`src/rtl/nano4k_flash_page_sequencer.sv`:
```
// Page-update sequencer for a single-IO SPI flash interface: optional WREN+erase,
// then WREN+page program, each followed by RDSR busy polling with a timeout.
module nano4k_flash_page_sequencer #(
    parameter int unsigned CS_GAP     = 4,
    parameter logic [23:0] POLL_LIMIT = 24'd600000
) (
    input  logic        serialClk,
    input  logic        reset_n,
    input  logic        start,
    input  logic        doErase,
    input  logic [15:0] pageAddr,
    input  logic [8:0]  byteCount,
    input  logic [7:0]  wrByte,
    output logic        wrByteAck,
    output logic        busy,
    output logic        done,
    output logic        error,
    output logic [7:0]  lastStatus,
    output logic        ifEnable_n,
    output logic [7:0]  fCommand,
    output logic [23:0] fAddress,
    output logic [7:0]  fData_WR,
    input  logic [7:0]  fData_RD,
    input  logic        cmdFinished,
    input  logic        WrDataReady
);
    localparam int unsigned   GW       = (CS_GAP > 2) ? $clog2(CS_GAP) : 1;
    localparam logic [GW-1:0] GAP_LAST = GW'(CS_GAP - 1);

    typedef enum logic [2:0] {IDLE, GAP, WREN, ERASE, POLL, PP_LOAD, PROGRAM, FINISH} state_t;

    state_t        state, stateNx, afterGap, afterGapNx, afterWren, afterWrenNx;
    logic [GW-1:0] gapCnt, gapCntNx;
    logic [8:0]    count, countNx, loaded, loadedNx, sent, sentNx;
    logic [23:0]   pollCnt, pollCntNx;
    logic          progPoll, progPollNx, errFlag, errFlagNx, wdrQ;
    logic          ifEnableNx, busyNx, doneNx, errorNx, ackNx;
    logic [7:0]    fCommandNx, fDataWrNx, lastStatusNx;
    logic [23:0]   fAddressNx;

    always_ff @(posedge serialClk) begin
        if (!reset_n) begin
            state      <= IDLE;
            afterGap   <= IDLE;
            afterWren  <= IDLE;
            gapCnt     <= '0;
            count      <= '0;
            loaded     <= '0;
            sent       <= '0;
            pollCnt    <= '0;
            progPoll   <= 1'b0;
            errFlag    <= 1'b0;
            wdrQ       <= 1'b0;
            ifEnable_n <= 1'b1;
            busy       <= 1'b0;
            done       <= 1'b0;
            error      <= 1'b0;
            wrByteAck  <= 1'b0;
            fCommand   <= '0;
            fAddress   <= '0;
            fData_WR   <= '0;
            lastStatus <= '0;
        end else begin
            state      <= stateNx;
            afterGap   <= afterGapNx;
            afterWren  <= afterWrenNx;
            gapCnt     <= gapCntNx;
            count      <= countNx;
            loaded     <= loadedNx;
            sent       <= sentNx;
            pollCnt    <= pollCntNx;
            progPoll   <= progPollNx;
            errFlag    <= errFlagNx;
            wdrQ       <= WrDataReady;
            ifEnable_n <= ifEnableNx;
            busy       <= busyNx;
            done       <= doneNx;
            error      <= errorNx;
            wrByteAck  <= ackNx;
            fCommand   <= fCommandNx;
            fAddress   <= fAddressNx;
            fData_WR   <= fDataWrNx;
            lastStatus <= lastStatusNx;
        end
    end

    always_comb begin
        stateNx      = state;
        afterGapNx   = afterGap;
        afterWrenNx  = afterWren;
        gapCntNx     = gapCnt;
        countNx      = count;
        loadedNx     = loaded;
        sentNx       = sent;
        pollCntNx    = pollCnt;
        progPollNx   = progPoll;
        errFlagNx    = errFlag;
        ifEnableNx   = ifEnable_n;
        busyNx       = busy;
        doneNx       = 1'b0;
        errorNx      = 1'b0;
        ackNx        = 1'b0;
        fCommandNx   = fCommand;
        fAddressNx   = fAddress;
        fDataWrNx    = fData_WR;
        lastStatusNx = lastStatus;

        case (state)
            IDLE: begin
                if (start && !busy) begin
                    busyNx     = 1'b1;
                    errFlagNx  = 1'b0;
                    progPollNx = 1'b0;
                    countNx    = (byteCount > 9'd256) ? 9'd256 : byteCount;
                    fAddressNx = {pageAddr, 8'h00};
                    if (doErase) begin
                        stateNx     = WREN;
                        afterWrenNx = ERASE;
                    end else if (byteCount != 9'd0) begin
                        stateNx     = WREN;
                        afterWrenNx = PP_LOAD;
                    end else begin
                        stateNx = FINISH;
                    end
                end
            end
            WREN: begin
                if (cmdFinished) begin
                    ifEnableNx = 1'b1;
                    stateNx    = GAP;
                    gapCntNx   = '0;
                    afterGapNx = afterWren;
                end
            end
            ERASE: begin
                if (cmdFinished) begin
                    ifEnableNx = 1'b1;
                    stateNx    = GAP;
                    gapCntNx   = '0;
                    afterGapNx = POLL;
                end
            end
            POLL: begin
                if (cmdFinished) begin
                    lastStatusNx = fData_RD;
                    pollCntNx    = pollCnt + 24'd1;
                    if (!fData_RD[0]) begin
                        ifEnableNx  = 1'b1;
                        stateNx     = GAP;
                        gapCntNx    = '0;
                        afterWrenNx = PP_LOAD;
                        afterGapNx  = (progPoll || count == 9'd0) ? FINISH : WREN;
                    end else if (pollCnt + 24'd1 == POLL_LIMIT) begin
                        // Timeout skips the gap: the next command can only follow a new start.
                        ifEnableNx = 1'b1;
                        errFlagNx  = 1'b1;
                        stateNx    = FINISH;
                    end
                end
            end
            PP_LOAD: begin
                fDataWrNx = wrByte;
                stateNx   = PROGRAM;
            end
            PROGRAM: begin
                // The ack cycle is the one whose closing edge captures wrByte.
                if (wrByteAck)
                    fDataWrNx = wrByte;
                if (WrDataReady && !wdrQ && loaded < count) begin
                    ackNx    = 1'b1;
                    loadedNx = loaded + 9'd1;
                end
                if (cmdFinished) begin
                    sentNx = sent + 9'd1;
                    if (sent + 9'd1 == count) begin
                        ifEnableNx = 1'b1;
                        stateNx    = GAP;
                        gapCntNx   = '0;
                        afterGapNx = POLL;
                        progPollNx = 1'b1;
                    end
                end
            end
            GAP: begin
                if (gapCnt == GAP_LAST)
                    stateNx = afterGap;
                else
                    gapCntNx = gapCnt + 1'b1;
            end
            FINISH: begin
                doneNx  = 1'b1;
                errorNx = errFlag;
                busyNx  = 1'b0;
                stateNx = IDLE;
            end
            default: stateNx = IDLE;
        endcase

        // Entry actions: drive the interface for the phase being entered.
        if (stateNx != state) begin
            case (stateNx)
                WREN: begin
                    ifEnableNx = 1'b0;
                    fCommandNx = 8'h06;
                end
                ERASE: begin
                    ifEnableNx = 1'b0;
                    fCommandNx = 8'h81;
                end
                POLL: begin
                    ifEnableNx = 1'b0;
                    fCommandNx = 8'h05;
                    pollCntNx  = '0;
                end
                PP_LOAD: begin
                    ackNx      = 1'b1;
                    loadedNx   = 9'd1;
                    fCommandNx = 8'h02;
                end
                PROGRAM: begin
                    ifEnableNx = 1'b0;
                    sentNx     = '0;
                end
                default: ;
            endcase
        end
    end
endmodule

```
`config.mk`:
```
export PLATFORM = ihp-sg13g2
export DESIGN_NAME = nano4k_flash_page_sequencer
export DESIGN_NICKNAME = d
export VERILOG_FILES = /design/src/rtl/nano4k_flash_page_sequencer.sv
export SDC_FILE = /design/constraint.sdc
export NUM_CORES = 1
export LEC_CHECK = 0
export BUFFER_PORTS_ARGS = -buffer_cell sg13g2_buf_4
export CAP_MARGIN = 0
export CELL_PAD_IN_SITES_DETAIL_PLACEMENT = 1
export CELL_PAD_IN_SITES_GLOBAL_PLACEMENT = 1
export CORE_MARGIN = 25
export CORE_UTILIZATION = 50
export CTS_BUF_LIST = sg13g2_buf_4 sg13g2_buf_8
export CTS_CLUSTER_DIAMETER = 40
export DETAILED_ROUTE_END_ITERATION = 7
export PLACE_DENSITY_LB_ADDON = 0.1
export SETUP_SLACK_MARGIN = 0.5
export SLEW_MARGIN = 0
export SYNTH_ARGS = -nofsm -noshare
export SYNTH_HDL_FRONTEND = slang
export SYNTH_SLANG_ARGS = --single-unit
```
`constraint.sdc`:
```
create_clock -name serialClk -period 5.9 [get_ports serialClk]
set_input_delay 1.18 -clock serialClk [delete_from_list [all_inputs] [get_ports serialClk]]
set_output_delay 1.18 -clock serialClk [all_outputs]
set_load 0.05 [all_outputs]
```
==> metrics.txt, run 1 <==
top post-synthesis cells by area dfrbpq_1 49%, a21oi_1 5.1%, nand2_1 4.4%, nor2_1 3.7%, buf_1 3.3%; Req. time, crit path 6.01 ns; fmax 289 MHz; IO Port Bufs 87; # DRC 0; Static Leak 474 nW; Root Buffer buf_8; I/O pin total 100; Slew Limit Fails 0; Worst Hold Class flip-flop to flip-flop; Setup Crit Path Kind primary input to flip-flop; GRT overflow 0; Tap Count 0; GP Congestion 0.551; pin count of the biggest net entering global routing 17; Final WS setup 2.44 ns; register clock-pin slew on the reported worst setup and hold paths 0.03 ns; most common cell in the synthesized netlist dfrbpq_1; Crit Path Max Fanout 8; Netlist cell types 36; Tcrit/Tclk final 58.6%; Final HPWL DP 18.3 mm; starting density of the core 51.1%; TritonCTS buffer count 17; Row Count 38; first-pass GRT wire length 35.6 mm; Metal3 WL 9.17 mm; Routed Antenna Nets 0; Metal2 Routed Length 12.9 mm; Synth top area share 48.6%; Max-Cap Viols 0; wire per inst 25.8 µm; drt total wl 22.3 mm; Sink Count 106; Final Setup Violations 0; Post-synth top cells 106 x dfrbpq_1, 64 x nand2_1, 60 x a21oi_1; Fin. Hold Viols 0; die width 196 µm; Arr. time, crit path 3.57 ns; core footprint 0.0209 mm²; Antenna Cells 0; RSZ-0062 raised after global routing false; PwrDens 120 mW/mm²; failing checks max-fanout violations; Area Overhead vs Synth 20.8%; Place WS 2.20 ns; GRT Total Usage 7.93%; Skew-Pair Late Insertion Delay 0.23 ns; Synth Register Bits 106; register area share after synthesis 48.6%; Total Die Area 0.0385 mm²; layout cell share with drive strength beyond 1 14.7%; Final Skew 0.00486 ns; number of global-route vias before repair 5305; max-fanout violation count 1; fin crit period 3.46 ns; htree depth 4; Least-Margin Pin Slew 0.522 ns; # nets final 908; clock buffer depth 2; die height 196 µm; Pre-Repair DR Iteration Count 4; Detailed Route Iter0 Violations 282; main flop type after synthesis dfrbpq_1; Post-CTS Setup Repair Bufs 0; Synth Area per Inst 16.0 µm²; Max-slew headroom 79.2%; synth warn 1; vias per cell 5.59; Peak VDD IR 2630 µV; DR vias 4836; Fin Setup TNS 0 ns; status finished with violations; crit path capture type flip-flop; type of origin of the critical path primary input; biggest area consumer among synthesized cells dfrbpq_1; Metal4 wire length 287 µm; Reg2Reg Setup Slack 2.87 ns; post-route insts no fill 865; Placed Instances 842; synthesized instance count 667; Mapped Area 0.0107 mm²; TritonCTS clock tree built; cts hold-fix bufs 0; number of gates resized after cts 0; antenna violations before repair 0
sequential cells by signal (all words and copies together), names as in the netlist:
| register | count |
|---|---|
| lastStatus | 8 |
| loaded | 9 |
| fAddress | 16 |
| fCommand | 4 |
| error | 1 |
| count | 9 |
| pollCnt | 24 |
| state | 3 |
| afterGap | 3 |
| fData_WR | 8 |
| sent | 9 |
| errFlag | 1 |
| progPoll | 1 |
| wdrQ | 1 |
| wrByteAck | 1 |
| ifEnable_n | 1 |
| done | 1 |
| gapCnt | 2 |
| afterWren | 3 |
| busy | 1 |
final timing paths:
path,startpoint,endpoint,depth (start not counted)
setup / recovery,cmdFinished,pollCnt[12]$_SDFF_PN0_,12
hold / removal,afterWren[0]$_SDFFE_PN0P_,afterWren[0]$_SDFFE_PN0P_,2
setup reg to reg,pollCnt[7]$_SDFF_PN0_,pollCnt[12]$_SDFF_PN0_,11
hold reg to reg,afterWren[0]$_SDFFE_PN0P_,afterWren[0]$_SDFFE_PN0P_,2
layout make-up:
class | instances | area (µm²)
fillers | 1418 | 8000
repair buffers | 115 | 1470
inverters | 29 | 160
flip-flops and latches | 106 | 5190
clock buffers | 17 | 401
tie cells | 118 | 856
clock inverters | 6 | 32.7
multi-input cells | 474 | 4780
logic make-up (layout without fill, tap and decap cells):
logic type | after synthesis | after routing | synth area share, %
flops | 106 | 106 | 48.6
other cells | 2 | 118 | 0.136
simple gates | 298 | 298 | 24.8
compound gates | 112 | 112 | 10.7
xor+xnor | 46 | 46 | 6.25
mux | 18 | 18 | 3.06
buf+inv | 85 | 167 | 6.42
report_power, final:
part / internal, W / switching (W)
clock: 0.000213 / 0.000171
combinational: 0.0000642 / 0.0000947
sequential: 0.000997 / 0.0000108
per-layer routing:
| layer | track usage, % | part of all wire (%) | up-vias |
|---|---|---|---|
| Metal3 | 11.8 | 41 | 55 |
| Metal5 | 0 | 0 | - |
| Metal2 | 20.8 | 58 | 2190 |
| Metal4 | 0.0914 | 1.3 | 0 |
| Metal1 | - | - | 2591 |
metrics by stage:
step           total power [W]  utilization, %  hold WS [ns]  area [µm²]
2_1_floorplan          0.00112               -         0.256       11500
3_3_place_gp           0.00117            59.6         0.285       12500
3_5_place_dp           0.00117            59.6         0.298       12500
4_1_cts                0.00156            61.7         0.307       12900
5_1_grt                0.00160            61.7         0.322       12900
6_report               0.00155            61.7         0.304       12900
worst max-delay path: stages:
cell      delay [ns]
buf_4           0.08
inv_1           0.09
nor4_1          0.44
nand4_1         0.19
a221oi_1        0.23
a21oi_2         0.15
nand3b_1        0.08
a221oi_1        0.23
o21ai_1         0.30
buf_1           0.27
buf_1           0.25
nor2_2          0.07
cell usage in the layout (no fill, tap or decap), types with 17 or more instances in the layout:
cell / n
a21oi_1: 60
and2_1: 31
buf_1: 28
buf_4: 87
buf_8: 17
dfrbpq_1: 106
inv_1: 34
mux2_1: 18
nand2_1: 64
nand2b_1: 26
nand3_1: 24
nor2_1: 55
nor2_2: 19
nor3_1: 22
o21ai_1: 23
tiehi: 106
xnor2_1: 23
xor2_1: 23
(Power assumes the default switching activity.)
==> inputs of run 2 (changes only) <==
--- a/config.mk
+++ b/config.mk
@@ -5,12 +5,13 @@
 export SDC_FILE = /design/constraint.sdc
 export NUM_CORES = 1
 export LEC_CHECK = 0
+export ABC_AREA = 1
 export BUFFER_PORTS_ARGS = -buffer_cell sg13g2_buf_4
 export CAP_MARGIN = 0
 export CELL_PAD_IN_SITES_DETAIL_PLACEMENT = 1
 export CELL_PAD_IN_SITES_GLOBAL_PLACEMENT = 1
 export CORE_MARGIN = 25
-export CORE_UTILIZATION = 50
+export CORE_UTILIZATION = 41
 export CTS_BUF_LIST = sg13g2_buf_4 sg13g2_buf_8
 export CTS_CLUSTER_DIAMETER = 40
 export DETAILED_ROUTE_END_ITERATION = 7
==> constraint.sdc (replaced) <==
create_clock -name serialClk -period 3.08 [get_ports serialClk]
set_input_delay 0.616 -clock serialClk [delete_from_list [all_inputs] [get_ports serialClk]]
set_output_delay 0.616 -clock serialClk [all_outputs]
set_load 0.05 [all_outputs]
==> run 2 against run 1 <==
Against the previous run:
- the run still ends with max-fanout violations unresolved
- combinational power is 100% higher
- via count rose by 3.3%
- power increased by 95%
- critical path depth up 3
- critical path type is now flip-flop to flip-flop
==> metrics.txt, run 2 <==
Worst Hold Class flip-flop to flip-flop (unchanged); Final Setup Violations 0 (unchanged); GRT overflow 0 (unchanged); RSZ-0062 raised after global routing false (unchanged); Fin Setup TNS 0 ns (unchanged); starting density of the core 42.0% (was 51.1%); Sink Count 106 (unchanged); type of origin of the critical path flip-flop (was primary input); htree depth 4 (unchanged); Arr. time, crit path 2.47 ns (was 3.57 ns); Mapped Area 0.0103 mm² (was 0.0107 mm²); Final WS setup 0.725 ns (was 2.44 ns); main flop type after synthesis dfrbpq_1 (unchanged); Max-slew headroom 86.3% (was 79.2%); GRT Total Usage 7.15% (was 7.93%); wire per inst 24.0 µm (was 25.8 µm); number of cells on the worst reg-to-reg path 15 (was 11); Peak VDD IR 7140 µV (was 2630 µV); HP Start fAddress[19]$_SDFFE_PN0P_ (was afterWren[0]$_SDFFE_PN0P_); cts hold-fix bufs 0 (unchanged); failing checks max-fanout violations (unchanged); synth warn 1 (unchanged); Max-Cap Viols 0 (unchanged); Tap Count 0 (unchanged); Root Buffer buf_8 (unchanged); GP Congestion 0.561 (was 0.551); Final HPWL DP 18.9 mm (was 18.3 mm); status finished with violations (unchanged); hold_ws 0.291 ns (was 0.304 ns); Placed Area 0.0122 mm² (was 0.0125 mm²); I/O pin total 100 (unchanged); pin count of the biggest net entering global routing 17 (unchanged); Finished Cell Area 0.0127 mm² (was 0.0129 mm²); vias per cell 5.33 (was 5.59); antenna violations before repair 0 (unchanged); Pre-Repair DR Iteration Count 4 (unchanged); synthesized instance count 710 (was 667); Synth Area per Inst 14.4 µm² (was 16.0 µm²); reg2reg start pollCnt[7]$_SDFF_PN0_ (unchanged); number of global-route vias before repair 5433 (was 5305); Crit Path Max Fanout 8 (unchanged); PwrDens 237 mW/mm² (was 120 mW/mm²); Netlist cell types 27 (was 36); die width 208 µm (was 196 µm); Hold EP fAddress[19]$_SDFFE_PN0P_ (was afterWren[0]$_SDFFE_PN0P_); TritonCTS clock tree built (unchanged); register area share after synthesis 50.7% (was 48.6%); Total Die Area 0.0433 mm² (was 0.0385 mm²); fmax 425 MHz; most common cell in the synthesized netlist dfrbpq_1 (unchanged); worst hold stages 2 (unchanged); Skew-Pair Late Insertion Delay 0.24 ns (was 0.23 ns); Tcrit/Tclk final 76.5%; Place WS 0.450 ns (was 2.20 ns); TritonCTS buffer count 17 (unchanged); r2r endpoint sent[2]$_SDFF_PN0_ (was pollCnt[12]$_SDFF_PN0_); Row Count 41 (was 38); drt total wl 22.5 mm (was 22.3 mm); Top Registers pollCnt: 24 flops, fAddress: 16 flops (unchanged); Synth top area share 50.7% (was 48.6%); Post-synth top cells 106 x dfrbpq_1, 100 x inv_1, 87 x nand2_1 (was 106 x dfrbpq_1, 64 x nand2_1, 60 x a21oi_1); most frequent cells in the layout 106 x inv_1, 106 x dfrbpq_1, 106 x tiehi (was 106 x dfrbpq_1, 106 x tiehi, 87 x buf_4); die height 208 µm (was 196 µm); Reg2Reg Setup Slack 0.72 ns (was 2.87 ns); Area Overhead vs Synth 24.3% (was 20.8%); DR vias 4998 (was 4836); fin util 52.2% (was 61.7%); biggest area consumer among synthesized cells dfrbpq_1 (unchanged); Routed Antenna Nets 0 (unchanged); Fin. Hold Viols 0 (unchanged); Synth Register Bits 106 (unchanged); Static Leak 694 nW (was 474 nW); Detailed Route Iter0 Violations 192 (was 282); register clock-pin slew on the reported worst setup and hold paths 0.03 ns (about the same); fin crit period 2.36 ns; Largest register FFs 24 (unchanged); Largest Register pollCnt (unchanged); # DRC 0 (unchanged); Req. time, crit path 3.20 ns (was 6.01 ns); Final Skew 0.00404 ns (was 0.00486 ns); layout cell share with drive strength beyond 1 12.9% (was 14.7%); Antenna Cells 0 (unchanged); clock buffer depth 2 (unchanged); max-fanout violation count 1 (unchanged); core footprint 0.0244 mm² (was 0.0209 mm²); first-pass GRT wire length 35.3 mm (was 35.6 mm); Setup Crit Path Kind flip-flop to flip-flop (was primary input to flip-flop); Slew Limit Fails 0 (unchanged); IO Port Bufs 87 (unchanged); top post-synthesis cells by area dfrbpq_1 51%, nand2_1 6.2%, o21ai_1 5.9%, a21oi_1 5.7%, inv_1 5.3% (was dfrbpq_1 49%, a21oi_1 5.1%, nand2_1 4.4%, nor2_1 3.7%, buf_1 3.3%); Least-Margin Pin Slew 0.342 ns (was 0.522 ns); crit path capture type flip-flop (unchanged); # nets final 980 (was 908)
==> run 2: logic make-up after synthesis <==
| family | synth area share [%] |
|---|---|
| and+or+nand+nor | 23.9 |
| buffers and inverters | 8.97 |
| AOI/OAI and AO/OA | 12.7 |
| DFF | 50.7 |
| xor gates and xnor gates | 3.68 |
| other | 0.142 |
==> run 2: timing repair <==
| item | 4_1_cts | 5_1_grt |
|---|---|---|
| setup buffers | 1 | 7 |
| pin swaps | 1 | 3 |
| gates resized for setup | 0 | 4 |
| endpoints found under the setup margin | 2 | 33 |
==> run 2: layout make-up <==
type	instances	area (µm²)
Timing Repair Buffer	129	1570
Clock inverter	6	32.7
Tie cell	118	856
Multi-Input combinational cell	460	4130
Fill cell	1753	11700
Inverter	101	552
Clock buffer	17	401
Sequential cell	106	5190
==> run 2: worst max path at each step <==
stage | slack [ns] | to | depth (start not counted) | startpoint
floorplan | 0.98 | pollCnt[15]$_SDFF_PN0_ | 17 | cmdFinished
global placement | 0.57 | pollCnt[23]$_SDFF_PN0_ | 17 | cmdFinished
detailed placement | 0.45 | pollCnt[23]$_SDFF_PN0_ | 17 | cmdFinished
finish | 0.72 | sent[2]$_SDFF_PN0_ | 15 | pollCnt[7]$_SDFF_PN0_
CTS | 0.60 | pollCnt[15]$_SDFF_PN0_ | 14 | pollCnt[7]$_SDFF_PN0_
global route | 0.50 | pollCnt[5]$_SDFF_PN0_ | 17 | sent[0]$_SDFF_PN0_
==> run 2: critical path, stage by stage (launching register included) <==
cell and delay, ns:
dfrbpq_1 0.23, nand3_1 0.18, nor2_2 0.15, nand3_1 0.16, nor2_2 0.16, nand4_1 0.21
xnor2_1 0.18, nor2_2 0.07, nand3_1 0.08, nand3_1 0.21, buf_2 0.15, nor2_1 0.11
inv_1 0.06, nor3_2 0.11, buf_2 0.14, nor3_1 0.05
==> run 2: per-stage QoR <==
step	power, W	std cells
floorplan	0.00217	826
global placement	0.00229	906
detailed placement	0.00230	906
CTS	0.00305	930
global route	0.00313	937
finish	0.00302	937
==> run 2: routing by layer <==
layer	track usage (%)	up-vias	share of wire (%)	wire length, µm
Metal5	0	-	0	0
Metal4	0	0	1.9	423
Metal3	11.6	77	44	9890
Metal2	17.7	2209	54	12200
Metal1	-	2712	-	-
==> run 2: power breakdown <==
| part | total (W) | internal, W | switching, W |
|---|---|---|---|
| sequential | 0.00195 | 0.00193 | 0.0000227 |
| clock | 0.000743 | 0.000408 | 0.000334 |
| combinational | 0.000324 | 0.000111 | 0.000213 |
==> inputs of run 3 (changes only) <==
--- a/config.mk
+++ b/config.mk
@@ -5,13 +5,13 @@
 export SDC_FILE = /design/constraint.sdc
 export NUM_CORES = 1
 export LEC_CHECK = 0
-export ABC_AREA = 1
+export ABC_AREA = 0
 export BUFFER_PORTS_ARGS = -buffer_cell sg13g2_buf_4
 export CAP_MARGIN = 0
 export CELL_PAD_IN_SITES_DETAIL_PLACEMENT = 1
 export CELL_PAD_IN_SITES_GLOBAL_PLACEMENT = 1
 export CORE_MARGIN = 25
-export CORE_UTILIZATION = 41
+export CORE_UTILIZATION = 46
 export CTS_BUF_LIST = sg13g2_buf_4 sg13g2_buf_8
 export CTS_CLUSTER_DIAMETER = 40
 export DETAILED_ROUTE_END_ITERATION = 7
==> constraint.sdc (replaced) <==
create_clock -name serialClk -period 2.3 [get_ports serialClk]
set_input_delay 0.46 -clock serialClk [delete_from_list [all_inputs] [get_ports serialClk]]
set_output_delay 0.46 -clock serialClk [all_outputs]
set_load 0.05 [all_outputs]
==> run 3 against run 2 <==
Against the previous run:
- the flow still finishes with violations (max-fanout violations)
- fmax rose by 12%
- combinational power rose by 49%
- count of clock-buffer cells in the layout did not move
- critical path depth did not move
- power rose by 35%
- clock skew rose by 0.0025 ns
- critical endpoint is now pollCnt[2]$_SDFF_PN0_
- largest cell class unchanged
==> metrics.txt, run 3 (same netlist as run 1, synthesis figures left out) <==
Final HPWL DP 18.4 mm (was 18.9 mm); crit path capture type flip-flop (unchanged); Pre-Repair DR Iteration Count 4 (unchanged); fin crit period 2.10 ns (was 2.36 ns); Total Die Area 0.0409 mm² (was 0.0433 mm²); Sink Count 106 (unchanged); Crit Path Max Fanout 5 (was 8); Setup Crit Path Kind flip-flop to flip-flop (unchanged); type of origin of the critical path flip-flop (unchanged); Detailed Route Iter0 Violations 338 (was 192); core footprint 0.0224 mm² (was 0.0244 mm²); Metal2 Routed Length 14.7 mm (was 12.2 mm); # DRC 0 (unchanged); commonest non-fill, non-tap cell in the layout tiehi; Final Setup Violations 0 (unchanged); failing checks max-fanout violations (unchanged); DR vias 5348 (was 4998); register clock-pin slew on the reported worst setup and hold paths 0.03 ns (about the same); Fin Setup TNS 0 ns (unchanged); I/O pin total 100 (unchanged); RSZ-0062 raised after global routing true (was false); Largest Register pollCnt (unchanged); Peak VDD IR 7670 µV (was 7140 µV); Largest register FFs 24 (unchanged); Fin. Hold Viols 0 (unchanged); Tcrit/Tclk final 91.2% (was 76.5%); GP Congestion 0.562 (was 0.561); fin util 62.7% (was 52.2%); Static Leak 499 nW (was 694 nW); antenna violations before repair 0 (unchanged); pin count of the biggest net entering global routing 17 (unchanged); Max-Cap Viols 0 (unchanged); Root Buffer buf_8 (unchanged); Metal3 WL 10.2 mm (was 9.89 mm); GRT overflow 0 (unchanged); Routed Antenna Nets 0 (unchanged); Worst Hold Class flip-flop to flip-flop (unchanged); Least-Margin Pin Slew 0.293 ns (was 0.342 ns); critical-path cell list nand4_1 > nor4_2 > buf_2 > buf_2 > a21o_1 > nand2_2 > buf_1 > buf_1 > a21o_1 > a21oi_1 > nand2_1 > o21ai_1 > buf_2 > buf_2 > nor2_2 (was nand3_1 > nor2_2 > nand3_1 > nor2_2 > nand4_1 > xnor2_1 > nor2_2 > nand3_1 > nand3_1 > buf_2 > nor2_1 > inv_1 > nor3_2 > buf_2 > nor3_1); crit-path most repeated cell buf_2 (was nand3_1); fmax 477 MHz (was 425 MHz); number of global-route vias before repair 5624 (was 5433); Max-slew headroom 88.3% (was 86.3%); Fill cells 1517 (was 1753); most frequent cells in the layout 106 x tiehi, 91 x dfrbpq_1, 90 x buf_4 (was 106 x inv_1, 106 x dfrbpq_1, 106 x tiehi); drt total wl 25.7 mm (was 22.5 mm); vias per cell 5.58 (was 5.33); max-fanout violation count 1 (unchanged); die width 202 µm (was 208 µm); Slowest-stage cell, CP dfrbpq_2 (was dfrbpq_1); Tap Count 0 (unchanged); status finished with violations (unchanged); htree depth 4 (unchanged); Finished Cell Area 0.0140 mm² (was 0.0127 mm²); Placed Area 0.0127 mm² (was 0.0122 mm²); Row Count 39 (was 41); # nets final 1001 (was 980); Arr. time, crit path 2.21 ns (was 2.47 ns); TritonCTS buffer count 17 (unchanged); IO Port Bufs 87 (unchanged); Final Skew 0.00650 ns (was 0.00404 ns); Antenna Cells 0 (unchanged); starting density of the core 47.7% (was 42.0%); Skew-Pair Late Insertion Delay 0.24 ns (about the same); Top Registers pollCnt: 24 flops, fAddress: 16 flops (unchanged); first-pass GRT wire length 38.9 mm (was 35.3 mm); CP max stage delay 0.22 ns (was 0.23 ns); wire per inst 26.8 µm (was 24.0 µm); Area Overhead vs Synth 31.4% (was 24.3%); layout cell share with drive strength beyond 1 22.9% (was 12.9%); die height 202 µm (was 208 µm); Slew Limit Fails 0 (unchanged); GRT Total Usage 8.14% (was 7.15%); PwrDens 290 mW/mm² (was 237 mW/mm²); clock buffer depth 2 (unchanged); Req. time, crit path 2.41 ns (was 3.20 ns); TritonCTS clock tree built (unchanged); Metal4 wire length 717 µm (was 423 µm)
==> run 3: what timing repair did <==
action                     4_1_cts  5_1_grt
setup buffers                   53       28
gates cloned                     0        0
hold buffers                     0        0
resized for setup               47       28
pin swaps                       30       25
setup endpoints to repair       51       55
==> run 3: through the flow <==
| stage | worst slack, ns | hold slack (ns) | std cells | total power (W) |
|---|---|---|---|---|
| 2_1_floorplan | 0.428 | 0.256 | 783 | 0.00289 |
| 3_3_place_gp | 0.116 | 0.281 | 854 | 0.00302 |
| 3_5_place_dp | 0.0634 | 0.288 | 854 | 0.00303 |
| 4_1_cts | 0.351 | 0.301 | 930 | 0.00406 |
| 5_1_grt | 0.0698 | 0.313 | 958 | 0.00421 |
| 6_report | 0.202 | 0.299 | 958 | 0.00407 |
==> run 3: worst paths after layout <==
kind	slack [ns]	start	end	cells past startpoint
hold reg to reg	0.30	afterGap[2]$_SDFFE_PN0P_	afterGap[2]$_SDFFE_PN0P_	2
hold / removal	0.30	afterGap[2]$_SDFFE_PN0P_	afterGap[2]$_SDFFE_PN0P_	2
setup / recovery	0.20	pollCnt[11]$_SDFF_PN0_	pollCnt[2]$_SDFF_PN0_	15
setup reg to reg	0.20	pollCnt[11]$_SDFF_PN0_	pollCnt[2]$_SDFF_PN0_	15
==> run 3: report_power, final <==
group / total, W / switching (W) / internal (W)
Sequential: 0.00259 / 0.0000317 / 0.00256
Combinational: 0.000484 / 0.000275 / 0.000208
Clock: 0.000998 / 0.000451 / 0.000547
==> run 3: worst max-delay path: cells and delay by family (launching register included) <==
kind / cells / cell delay [ns]
compound gates: 4 / 0.57
buf+inv: 6 / 0.64
flops: 1 / 0.22
simple gates: 5 / 0.53
==> run 3: layout make-up <==
cell class / instances / area (µm²) / area share [%]
clock buffer: 17 / 401 / 2.86
clock inverter: 6 / 32.7 / 0.233
inverter: 29 / 167 / 1.19
multi-input combinational: 474 / 4980 / 35.5
sequential: 106 / 5220 / 37.2
tie: 118 / 856 / 6.10
timing repair buffer: 208 / 2370 / 16.9
==> run 3: metal layers <==
metal	global-route usage, %	share of wire [%]
Metal2	21.7	57
Metal3	11.9	40
Metal4	0	2.8
Metal5	0	0.043
